--- config.mk ---
export PLATFORM = asap7
export DESIGN_NAME = uart_rx_frame
export DESIGN_NICKNAME = d
export VERILOG_FILES = /design/src/rtl/uart_rx_frame_pkg.sv /design/src/rtl/uart_rx_sync.sv /design/src/rtl/uart_rx_frame.sv
export SDC_FILE = /design/constraint.sdc
export NUM_CORES = 1
export LEC_CHECK = 0
export ABC_AREA = 0
export BUFFER_PORTS_ARGS = -buffer_cell BUFx2_ASAP7_75t_R
export CORE_MARGIN = 1.5
export CORE_UTILIZATION = 45
export CORNER = TC
export CTS_BUF_LIST = BUFx2_ASAP7_75t_R
export DETAILED_ROUTE_END_ITERATION = 10
export GPL_TIMING_DRIVEN = 0
export SKIP_LAST_GASP = 1
export SYNTH_ARGS = -nofsm -noshare
export SYNTH_HDL_FRONTEND = slang
export SYNTH_SLANG_ARGS = --single-unit
--- constraint.sdc ---
# times in ps, capacitances in fF
create_clock -name clk -period 450 [get_ports clk]
set_input_delay 22.5 -clock clk [delete_from_list [all_inputs] [get_ports clk]]
set_output_delay 22.5 -clock clk [all_outputs]
set_load 2 [all_outputs]
--- src/rtl/uart_rx_frame_pkg.sv ---
// Shared UART receive definitions: state encoding and bit-period helper.
// The helper is also used by the transmit side so both agree on timing.
package uart_rx_frame_pkg;

  typedef enum logic [2:0] {
    IDLE  = 3'd0,
    START = 3'd1,
    DATA  = 3'd2,
    STOP  = 3'd3,
    BREAK = 3'd4
  } rx_state_e;

  function automatic int bit_cycles(input int clk_freq, input int baud);
    return clk_freq / baud;
  endfunction

endpackage

--- src/rtl/uart_rx_sync.sv ---
// Two-flop synchronizer plus a third flop for falling-edge detection.
// Flops reset high so an idle-high line never looks like an edge.
module uart_rx_sync (
  input  logic clk_i,
  input  logic rst_i,
  input  logic async_i,
  output logic sync_o,
  output logic fall_o
);

  logic s1_q, s2_q, s3_q;

  always_ff @(posedge clk_i or posedge rst_i) begin
    if (rst_i) begin
      s1_q <= 1'b1;
      s2_q <= 1'b1;
      s3_q <= 1'b1;
    end else begin
      s1_q <= async_i;
      s2_q <= s1_q;
      s3_q <= s2_q;
    end
  end

  assign sync_o = s2_q;
  assign fall_o = ~s2_q & s3_q;

endmodule

--- src/rtl/uart_rx_frame.sv ---
// 8N1 UART receiver with 3-sample majority vote, glitch-start rejection
// and framing-error detection with break hold-off.
module uart_rx_frame
  import uart_rx_frame_pkg::*;
#(
  parameter int CLK_FREQ  = 50_000_000,
  parameter int BAUD_RATE = 9600
) (
  input  logic       clk,
  input  logic       rst,
  input  logic       rx232,
  output logic [7:0] data_rx,
  output logic       rx_done,
  output logic       frame_err,
  output logic       rx_busy
);

  localparam int BIT_CYC  = bit_cycles(CLK_FREQ, BAUD_RATE);
  localparam int HALF_CYC = BIT_CYC / 2;
  localparam int CW       = $clog2(BIT_CYC);
  localparam logic [CW-1:0] HALF_V = CW'(HALF_CYC);
  localparam logic [CW-1:0] LAST_V = CW'(BIT_CYC - 1);

  rx_state_e   state_q, state_d;
  logic [CW-1:0] cyc_q, cyc_d;
  logic [2:0]  idx_q, idx_d;
  logic [7:0]  sh_q, sh_d;
  logic [7:0]  data_q, data_d;
  logic        done_q, done_d;
  logic        ferr_q, ferr_d;
  logic [1:0]  hist_q;
  logic        s2, fall, vote;

  uart_rx_sync u_sync (
    .clk_i  (clk),
    .rst_i  (rst),
    .async_i(rx232),
    .sync_o (s2),
    .fall_o (fall)
  );

  // Vote over the current sample and the two before it.
  assign vote = (hist_q[1] & hist_q[0]) |
                (hist_q[1] & s2) |
                (hist_q[0] & s2);

  always_ff @(posedge clk or posedge rst) begin
    if (rst) begin
      state_q <= IDLE;
      cyc_q   <= '0;
      idx_q   <= '0;
      sh_q    <= '0;
      data_q  <= '0;
      done_q  <= 1'b0;
      ferr_q  <= 1'b0;
      hist_q  <= 2'b11;
    end else begin
      state_q <= state_d;
      cyc_q   <= cyc_d;
      idx_q   <= idx_d;
      sh_q    <= sh_d;
      data_q  <= data_d;
      done_q  <= done_d;
      ferr_q  <= ferr_d;
      hist_q  <= {hist_q[0], s2};
    end
  end

  always_comb begin
    state_d = state_q;
    cyc_d   = cyc_q;
    idx_d   = idx_q;
    sh_d    = sh_q;
    data_d  = data_q;
    done_d  = 1'b0;
    ferr_d  = 1'b0;
    unique case (state_q)
      IDLE: begin
        if (fall) begin
          cyc_d   = '0;
          state_d = START;
        end
      end
      START: begin
        if (cyc_q == HALF_V) begin
          cyc_d   = '0;
          idx_d   = '0;
          state_d = vote ? IDLE : DATA;
        end else begin
          cyc_d = cyc_q + 1'b1;
        end
      end
      DATA: begin
        if (cyc_q == LAST_V) begin
          cyc_d = '0;
          sh_d  = {vote, sh_q[7:1]};
          idx_d = idx_q + 3'd1;
          if (idx_q == 3'd7) state_d = STOP;
        end else begin
          cyc_d = cyc_q + 1'b1;
        end
      end
      STOP: begin
        if (cyc_q == LAST_V) begin
          cyc_d = '0;
          if (vote) begin
            data_d  = sh_q;
            done_d  = 1'b1;
            state_d = IDLE;
          end else begin
            ferr_d  = 1'b1;
            state_d = BREAK;
          end
        end else begin
          cyc_d = cyc_q + 1'b1;
        end
      end
      BREAK: begin
        if (s2) state_d = IDLE;
      end
      default: state_d = IDLE;
    endcase
  end

  assign data_rx   = data_q;
  assign rx_done   = done_q;
  assign frame_err = ferr_q;
  assign rx_busy   = (state_q != IDLE);

endmodule

Word level (Yosys, flattened, before mapping)

Index checks and enable logic that the tools add are counted.

Register bits: 42
Bits in latches: 0
Memory bits (writable): 0
ROM bits: 0
Output and inout port bits: 11
Logic and storage cells: 65
Memories: 0

Add/sub/neg operators: 2
Multipliers: 0
Div/mod/pow operators: 0
Order comparisons: 0
Equality and inequality tests: 13
Shift-type cells: 0
Muxes and demuxes: 22
Bitwise gates (word level): 7
Reductions and logical operators: 10

Operators with widths:

| operator                | count |
|---|---|
| $mux W13                | 3 |
| $pmux W13 S3            | 1 |
| $mux W3                 | 9 |
| $pmux W3 S5             | 1 |
| $add A13 B1 Y13 const B | 1 |
| $eq A13 B12 Y1 const B  | 1 |
| $eq A13 B13 Y1 const B  | 1 |
| $ne A2 B2 Y1 const B    | 5 |
| $eq A3 B2 Y1 const B    | 2 |
| $eq A3 B3 Y1 const B    | 2 |
| $mux W1                 | 6 |
| $pmux W3 S2             | 1 |
| $reduce_and A3 Y1       | 2 |
| $reduce_and A6 Y1       | 1 |
| $reduce_bool A3 Y1      | 2 |
| $and A1 B1 Y1           | 4 |
| $reduce_and A2 Y1       | 2 |
| $add A3 B1 Y3 const B   | 1 |
| $eq A3 B1 Y1 const B    | 1 |
| $logic_not A3 Y1        | 1 |
| $mux W2                 | 1 |
| $ne A2 B1 Y1 const B    | 1 |
| $or A1 B1 Y1            | 2 |
| $reduce_bool A2 Y1      | 1 |
| other kinds (2)         | 2 |

Logic depth before layout (Yosys ltp)

Gate-level depths: netlist of run 1.

Depth after elaboration: 6
Gate-level depth with buffers: 8

Modules after synthesis

From an unflattened synthesis of run 1, not the netlist that was laid out.

Cell total of the unflattened synthesis: 216
Area total of the unflattened synthesis: 31.828 um^2

By module, submodules not included:

| module        | instances | cells each | area an instance (um^2) | sequential area each (um^2) |
|---|---|---|---|---|
| uart_rx_frame | 1         | 208        | 30.326                  | 14.784 |
| uart_rx_sync  | 1         | 8          | 1.502                   | 1.137 |

Least setup slack after synthesis of run 1

Ideal clock, no wire load.

Kind: register to register
From: register state_q[0]
To: register cyc_q[11]
Setup time: 19.7 ps
Arrival: 280.5 ps
Required time: 430.3 ps
Setup slack: 149.8 ps
Cell stages (with the launch flop): 7
Clock period less this slack: 300.2 ps
Path through: DFFASRHQNx1 > OA211x2 > OR4x1 > BUFx6f > OR5x1 > NAND2x1 > OA211x2

Word-level cells in the longest chain between the ends: 4
Elaborated cells on any way between the ends: 9
Those cells by class: 4 x eq/ne; 1 x mux; 4 x reduce/logical

RTL lines:

| what                         | RTL line            | RTL |
|---|---|---|
| start, declared              | uart_rx_frame.sv:24 | `rx_state_e state_q, state_d;` |
| start signal, assigned       | uart_rx_frame.sv:58 | `state_q <= state_d;` |
| $eq A3 B2 Y1                 | uart_rx_frame.sv:77 | `unique case (state_q)` |
| $reduce_or A2 Y1 (no line)   | --                  |  |
| $reduce_bool A3 Y1 (no line) | --                  |  |
| $reduce_and A2 Y1 (no line)  | --                  |  |
| end signal, assigned         | uart_rx_frame.sv:59 | `cyc_q <= cyc_d;` |
| end, declared                | uart_rx_frame.sv:25 | `logic [CW-1:0] cyc_q, cyc_d;` |

Several ways; a longest one is shown, not always the timed one.
A chain may end at the register's enable or synchronous reset.

Worst setup path in the final report of run 1

From: register state_q[0]
To: register cyc_q[12]

The elaborated chain is that of the path after synthesis.

==> results of run 1 <==
cells by family after synthesis:
kind of cell / synth area share, %
AOI/OAI and AO/OA: 14.6
and+or+nand+nor: 25.4
adders and majority gates: 0.434
xor gates and xnor gates: 1.64
buffers and inverters: 6.46
DFF: 51.4
other: 0.145
through the flow:
stage                     power [W]  instances  instance area, um2  setup slack [ps]
after floorplan            0.000134        243                32.0               150
after global placement     0.000142        314                34.6               134
after detailed placement   0.000143        315                34.9               134
after CTS                  0.000191        328                35.8               128
after global routing       0.000199        328                35.8               114
final                      0.000190        328                35.8               128
per-layer routing:
layer / global-route usage [%] / share of wire, % / vias to the layer above / routed length (um)
M3: 10.9 / 52 / 52 / 253
M1: - / - / 771 / -
M6: 0 / 0 / 0 / 0
M2: 11.3 / 41 / 1105 / 201
M4: 1.42 / 4.1 / 10 / 20
M7: 0 / 0 / - / 0
M5: 1.57 / 2.3 / 0 / 11
power breakdown:
group	internal (W)	switching, W
Sequential	0.0000740	0.0000115
Combinational	0.0000273	0.0000287
Clock	0.0000147	0.0000340
Total	0.000116	0.0000741
sequential cells by signal (all words and copies together), names as in the netlist, 2 cells and up:
register / cells
state_q: 3
hist_q: 2
sh_q: 8
cyc_q: 13
idx_q: 3
data_rx: 8
worst reg2reg max path, stage delays in order (launching register included):
cell	delay (ps)
DFFASRHQNx1	90
OA211x2	57
OR4x1	42
BUFx6f	23
OR3x2	49
OAI21x1	19
AND3x2	29
final timing paths:
path,from,end,cells past startpoint
min in group asynchronous,rst,cyc_q[4]$_DFFE_PP0P_,4
worst max-delay path,state_q[0]$_DFFE_PP0P_,cyc_q[12]$_DFFE_PP0P_,6
max in group asynchronous,rst,state_q[0]$_DFFE_PP0P_,5
worst min register to register,u_sync.s1_q$_DFF_PP1_,u_sync.sync_o$_DFF_PP1_,1
worst min-delay path,rx232,u_sync.s1_q$_DFF_PP1_,4
worst max register to register,state_q[0]$_DFFE_PP0P_,cyc_q[12]$_DFFE_PP0P_,6
repair_timing:
action | CTS | global route
hold buffers | 5 | 0
gates resized for setup | 0 | 0
endpoints found under the hold margin | 19 | 0
layout make-up:
class | count | share of cell area [%]
tie | 41 | 5.01
multi-input combinational | 125 | 35.4
timing repair buffer | 19 | 4.40
buffer | 7 | 1.75
clock inverter | 2 | 0.326
clock buffer | 6 | 1.22
tap | 58 | 4.72
sequential | 41 | 43.4
inverter | 29 | 3.74
cell usage in the layout, fill, tap and decap left out:
cell,n
OAI21x1,7
MAJx2,1
OR4x2,2
AO211x2,1
INVx1,26
OR3x2,1
AND2x2,13
TIEHIx1,41
AND3x1,11
OA21x2,12
DFFASRHQNx1,41
NAND2x1,19
OR5x1,2
XOR2x2,1
AO21x1,7
BUFx2,29
AND5x1,3
OA211x2,4
BUFx4f,1
INVx4,1
AND4x2,2
OR4x1,5
AO32x1,1
OR2x2,2
OR3x1,6
AND3x2,2
NOR2x1,7
BUFx12f,1
AND4x1,4
AOI21x1,8
NOR3x1,2
XNOR2x1,1
BUFx6f,1
XNOR2x2,1
INVx2,4
==> results.ini, run 1 <==
[run_status]
status=completed

[global_routing]
overflow=0
grt_pass1_vias=1858
grt_use_total_pct=5.19
grt_max_degree=24
grt_pass1_wl_um=857

[timing]
fmax_mhz=3110
rsz0062_at_grt=false
tightest_slew_ps=106
hold_viol=0
period_needed_ps=322
finalMaxSlewViolations=0
tns_ps=0
setup_viol=0
max-slew-margin-rel_pct=66.9
fin_crit_sh_pct=71.5
clock_skew_ps=5.85
holdWs_ps=14.1

[cells_and_area]
fill_cells=350
layout.nets=272
layout-drive-gt1-share_pct=29.3
n_antenna_cell=0
synthToLayoutAreaGrowth_pct=18.5
regArea_um2=15.5
fin_util_pct=56.1
multiInputGateArea_um2=12.7

[routing]
vias=1938
dr.pass1.iters=3
ant_nets=0
drtIter0Drc=66
drc=0
routed_via_density=5.91
wl_per_cell_um=1.49
wl_um=488

[worst_setup_path]
end_kind=flip-flop
crit_chain=OA211x2 -> OR4x1 -> BUFx6f -> OR3x2 -> OAI21x1 -> AND3x2
critical_path_required_ps=489
rrSetupSlack_ps=128
critPathMaxStageDelay_ps=90
critPathTopFamily=simple AND/OR/NAND/NOR gates
critPathArrivalTime_ps=360
crit_fanout=8
crit_buf_inv=1
critPathLaunchType=flip-flop
criticalPathCategory=flip-flop to flip-flop
crit_slowest_cell=DFFASRHQNx1

[logic_synthesis]
ys.flop_type=DFFASRHQNx1
ys_seq_elements=41
netlist_area_um2=30.2
async_flop_share_pct=100
ys_types=34
yosysTopAreaCell=DFFASRHQNx1
yosysTopAreaCellShare_pct=51.4
synth_common_cells=41 x DFFASRHQNx1, 27 x INVx1, 19 x NAND2x1
ys_warn_count=1
synth.most_common_cell=DFFASRHQNx1
synth_area_leaders=DFFASRHQNx1 51%, NAND2x1 5.5%, OA21x2 4.1%
avgSynthCellArea_um2=0.149
synth_seq_area_share_pct=51.4
synthCells=203

[pwr]
p_leak_nw=26.1
vdd_drop_max_mv=1.19
powerDensity_nw_per_um2=5310

[clock_network]
clk_path_buf_depth=2
cts_root_buf=BUFx2
cts.htree.levels=2
postCtsSetupRepairBufs=0
cts_sinks=41
clk-insertion-delay-late_ps=54
cts.clk_slew.worst_paths_ps=35
cts_tree=done
cts_made_buffers=5

[min_path]
hold_path_class=input port to flip-flop

[die]
ios=14
coreArea_um2=63.8
die-area_um2=125
start_util_pct=47.4
num_rows=29
die_w_um=11.2
die_h_um=11.2

[placed_design]
dp.final_hpwl_um=352
routabilityCongestion=0.512
numPortBuffers=13

[flow_run]
cap_viol_max_count=0

Power figures use the tool's default switching activity.
==> run 2, diff against run 1 <==
--- a/config.mk
+++ b/config.mk
@@ -13,6 +13,7 @@
 export CTS_BUF_LIST = BUFx2_ASAP7_75t_R
 export DETAILED_ROUTE_END_ITERATION = 10
 export GPL_TIMING_DRIVEN = 0
+export PLACE_DENSITY = 0.66
 export SKIP_LAST_GASP = 1
 export SYNTH_ARGS = -nofsm -noshare
 export SYNTH_HDL_FRONTEND = slang
==> constraint.sdc (replaced) <==
# times in ps, capacitances in fF
create_clock -name clk -period 260 [get_ports clk]
set_input_delay 13 -clock clk [delete_from_list [all_inputs] [get_ports clk]]
set_output_delay 13 -clock clk [all_outputs]
set_load 2 [all_outputs]
==> run 2 against run 1 <==
  * The run now ends with setup timing unresolved
  * Total power increased by 100%
  * Flip-flop and latch count unchanged
  * Clock-buffer cell count decreased by 1
  * First-iteration DRC count decreased by 27%
  * Combinational power increased to 2.9 times the previous value
  * Highest routed layer unchanged
==> results.ini, run 2 (same netlist as run 1, synthesis figures left out) <==
[cells_and_area]
layout.nets=311
n_antenna_cell=0
layout-drive-gt1-share_pct=42.4
fin_util_pct=63.9
synthToLayoutAreaGrowth_pct=34.9
largest_reg_flops=13
most-common-layout-cells=41 x DFFASRHQNx1, 41 x TIEHIx1, 35 x BUFx3
top_register=cyc_q

[timing]
finalMaxSlewViolations=0
hold_viol=0
setup_viol=35
period_needed_ps=295
rsz0062_at_grt=true
fmax_mhz=3400
setup_slack_ps=-34.5
tightest_slew_ps=98.0
clock_skew_ps=5.71
fin_crit_sh_pct=113
tns_ps=-516
max-slew-margin-rel_pct=69.4

[min_path]
hold_path_class=input port to flip-flop
whs_path_depth=4

[routing]
drc=0
wl_um=551
routed_via_density=5.86
dr.pass1.iters=2
vias=2151
ant_nets=0
wl_per_cell_um=1.50
drtIter0Drc=48

[placed_design]
numPortBuffers=13
dp.final_hpwl_um=367
place_ws_ps=-55.9
routabilityCongestion=0.517

[clock_network]
cts_sinks=41
cts_tree=done
cts_made_buffers=5
cts.clk_slew.worst_paths_ps=40
clk-insertion-delay-late_ps=55
cts.htree.levels=2
cts_root_buf=BUFx2
clk_path_buf_depth=2

[pwr]
powerDensity_nw_per_um2=9500
finalPower_w=0.000387
p_leak_nw=35.6
vdd_drop_max_mv=3.00

[worst_setup_path]
worstRegToRegCells=6
crit_chain=OR3x1 -> OR4x1 -> BUFx6f -> OR3x2 -> OAI21x1 -> AND3x1
criticalPathCategory=flip-flop to flip-flop
crit_buf_inv=1
critical_path_required_ps=298
end_kind=flip-flop
critPathLaunchType=flip-flop
critPathMaxStageDelay_ps=78
crit_fanout=7
critPathArrivalTime_ps=332
critPathTopFamily=simple AND/OR/NAND/NOR gates
cp.depth=6
crit_slowest_cell=DFFASRHQNx1

[global_routing]
grt_pass1_vias=2078
grt_use_total_pct=5.66
grt_pass1_wl_um=934
overflow=0
grt_max_degree=25

[die]
die_h_um=11.2
coreArea_um2=63.8
num_rows=29
die-area_um2=125
ios=14
die_w_um=11.2
start_util_pct=47.4

[run_status]
violations=setup timing
status=complete, but fails checks

[flow_run]
cap_viol_max_count=0

-- run 2: layout make-up --
cell class	instances	area, um2
fillers	377	23.1
flip-flops and latches	41	15.5
multi-input cells	125	13.8
repair buffers	58	5.25
tie cells	41	1.79
well taps	58	1.69
inverters	29	1.36
plain buffers	7	0.787
clock buffers	5	0.365
clock inverters	3	0.204
-- run 2: power by group --
group / leakage, nW / switching (W) / internal, W
logic: 29.0 / 0.0000728 / 0.0000886
clock network: 0.546 / 0.0000631 / 0.0000239
registers: 6.02 / 0.0000111 / 0.000128
total: 35.6 / 0.000147 / 0.000240
-- run 2: per-stage QoR --
stage	std cells	area (um2)	hold slack (ps)
3_3_place_gp	314	35.0	18.5
5_1_grt	367	40.8	0.317
2_1_floorplan	243	32.4	2.62
4_1_cts	352	39.0	0.783
3_5_place_dp	315	35.3	18.5
6_report	367	40.8	3.38
-- run 2: per-layer routing --
| metal | routed length, um | vias to the layer above | global-route usage, % | share of wire (%) |
|---|---|---|---|---|
| M7 | 0 | - | 0 | 0 |
| M5 | 7 | 0 | 1.17 | 1.3 |
| M1 | - | 849 | - | - |
| M2 | 229 | 1214 | 12.9 | 42 |
| M3 | 280 | 79 | 11.7 | 51 |
| M6 | 0 | 0 | 0 | 0 |
| M4 | 33 | 9 | 1.58 | 6.0 |
-- run 2: final timing paths --
path / from / endpoint / slack, ps
hold reg to reg: u_sync.s1_q$_DFF_PP1_ / u_sync.sync_o$_DFF_PP1_ / 47
max in group asynchronous: rst / idx_q[0]$_DFFE_PP0P_ / 186
setup / recovery: cyc_q[1]$_DFFE_PP0P_ / cyc_q[10]$_DFFE_PP0P_ / -35
min in group asynchronous: rst / cyc_q[11]$_DFFE_PP0P_ / 4
hold / removal: rx232 / u_sync.s1_q$_DFF_PP1_ / 3
setup reg to reg: cyc_q[1]$_DFFE_PP0P_ / cyc_q[10]$_DFFE_PP0P_ / -35
-- run 2: repair_timing --
item / in CTS / in global routing
gates cloned: 1 / 1
endpoints found under the setup margin: 28 / 35
hold buffers: 5 / 0
hold endpoints to repair: 18 / 0
setup buffers: 23 / 14
pin swaps: 16 / 11
resized for setup: 12 / 9
-- run 2: worst min-delay path, cell delays in order --
cell and delay [ps]:
BUFx2 15, BUFx2 17, BUFx2 17, BUFx2 17
==> run 3, diff against run 2 <==
--- a/config.mk
+++ b/config.mk
@@ -7,6 +7,7 @@
 export LEC_CHECK = 0
 export ABC_AREA = 0
 export BUFFER_PORTS_ARGS = -buffer_cell BUFx2_ASAP7_75t_R
+export CORE_ASPECT_RATIO = 1.5
 export CORE_MARGIN = 1.5
 export CORE_UTILIZATION = 45
 export CORNER = TC
==> run 3 against run 2 <==
  * The run still ends with setup timing unresolved
  * Core utilization is 1.0 points higher
  * Clock skew fell by 0.27 ps
  * Clock power down 2%
  * First-iteration DRC count fell by 42%
  * Sequential power about the same
  * Non-clock buffer count increased by 2
  * Via count increased by 0.60%
  * Critical endpoint is now cyc_q[12]$_DFFE_PP0P_
==> results.ini, run 3 (same netlist as run 1, synthesis figures left out) <==
[run_status]
status=complete, but fails checks
violations=setup timing

[cells_and_area]
fin_util_pct=64.9
top_register=cyc_q
finalInstanceArea_um2=41.9
fill_cells=371
layout.nets=313
synthToLayoutAreaGrowth_pct=38.6
n_antenna_cell=0
layout-drive-gt1-share_pct=42.1
multiInputGateArea_um2=14.2
largest_reg_flops=13
most-common-layout-cells=41 x DFFASRHQNx1, 41 x TIEHIx1, 35 x BUFx3
regArea_um2=15.5

[min_path]
hold_path_class=input port to async pin

[pwr]
power_frac_clock_pct=22.3
seq_power_share_pct=36.5
powerDensity_nw_per_um2=9090
finalPower_w=0.000381
p_sw_share_pct=37.1
p_leak_nw=37.1
p_comb_share_pct=41.2
p_switching_w=0.000141
vdd_drop_max_mv=3.65
internal_power_w=0.000240

[die]
ios=14
die_h_um=13.0
start_util_pct=46.8
die-area_um2=126
num_rows=36
coreArea_um2=64.6
die_w_um=9.69

[routing]
wl_um=573
dr.pass1.iters=4
wl_m4_um=23
vias=2164
routed_via_density=5.65
wl_per_cell_um=1.50
wl_m3_um=339
drtIter0Drc=28
wl_m2_um=198
ant_nets=0
drc=0

[global_routing]
grt_pass1_wl_um=951
grt_max_degree=29
overflow=0
grt_use_total_pct=5.72
grt_pass1_vias=2078

[worst_setup_path]
end_kind=flip-flop
criticalPathCategory=flip-flop to flip-flop
critPathLaunchType=flip-flop
critPathArrivalTime_ps=330
critical_path_required_ps=298
crit_fanout=7

[clock_network]
cts.clk_slew.worst_paths_ps=37
cts.htree.levels=2
cts_tree=done
cts_made_buffers=5
cts_sinks=41
clk-insertion-delay-late_ps=54
clk_path_buf_depth=2
cts_root_buf=BUFx2

[timing]
tightest_slew_ps=57.6
tns_ps=-446
period_needed_ps=292
max-slew-margin-rel_pct=82.0
fmax_mhz=3420
rsz0062_at_grt=true
setup_slack_ps=-32.5
hold_viol=0
fin_crit_sh_pct=112
finalMaxSlewViolations=0
clock_skew_ps=5.44
setup_viol=28

[flow_run]
cap_viol_max_count=0

[placed_design]
place_ws_ps=-58.1
numPortBuffers=13
placed_area_um2=35.8
dp.final_hpwl_um=369
routabilityCongestion=0.523

-- run 3: cell count changes in the layout (fill, tap and decap cells not counted), sizes merged --
cell / previous run / this run
BUF: 70 / 73
INV: 32 / 31
-- run 3: final timing paths --
check,start,to,slack [ps],depth (start not counted)
min in group clk,rx232,u_sync.s1_q$_DFF_PP1_,20,5
min reg2reg,u_sync.s1_q$_DFF_PP1_,u_sync.sync_o$_DFF_PP1_,45,1
min,rst,cyc_q[12]$_DFFE_PP0P_,11,5
max,u_sync.sync_o$_DFF_PP1_,cyc_q[12]$_DFFE_PP0P_,-32,7
max reg2reg,u_sync.sync_o$_DFF_PP1_,cyc_q[12]$_DFFE_PP0P_,-32,7
max in group asynchronous,rst,cyc_q[6]$_DFFE_PP0P_,186,6
-- run 3: timing repair --
item                                    4_1_cts  5_1_grt
cloned                                        1        1
setup buffers                                29        9
pin swaps                                    19       19
endpoints found under the hold margin        14        1
endpoints found under the setup margin       28       36
hold buffers                                  7        1
gates resized for setup                      12       20
-- run 3: power by group through the flow --
| stage | registers, W | logic [W] | clock network (W) |
|---|---|---|---|
| 6_report | 0.000139 | 0.000157 | 0.0000851 |
| 5_1_grt | 0.000139 | 0.000164 | 0.0000930 |
| 4_1_cts | 0.000139 | 0.000150 | 0.0000883 |
| 3_5_place_dp | 0.000152 | 0.000104 | 0 |
| 3_3_place_gp | 0.000152 | 0.000103 | 0 |
| 2_1_floorplan | 0.000149 | 0.0000918 | 0 |
-- run 3: final cells by class --
class                           instances  area share (%)
Tap cell                               72            5.01
Buffer                                  6            1.84
Inverter                               29            3.24
Clock buffer                            6            1.04
Multi-Input combinational cell        125            33.8
Sequential cell                        41            37.1
Clock inverter                          2           0.313
Timing Repair Buffer                   61            13.4
Tie cell                               41            4.28
-- run 3: critical path: stages, from the launching register on --
cell and delay (ps):
DFFASRHQNx1 76, INVx4 10, OA211x2 35, OR4x1 42, BUFx6f 22, OR3x2 45
OAI21x1 16, AND3x2 28
-- run 3: metrics by stage --
stage | instances | hold WS, ps
detailed placement | 329 | 18.7
CTS | 373 | 0.914
global route | 383 | 9.71
floorplan | 243 | 2.62
global placement | 328 | 18.4
finish | 383 | 11.3
-- run 3: routing by layer --
metal  part of all wire, %  GRT usage [%]
M6                       0              0
M3                      59           13.9
M7                       0              0
M5                     1.9           1.69
M2                      35           10.6
M4                     4.0           1.31
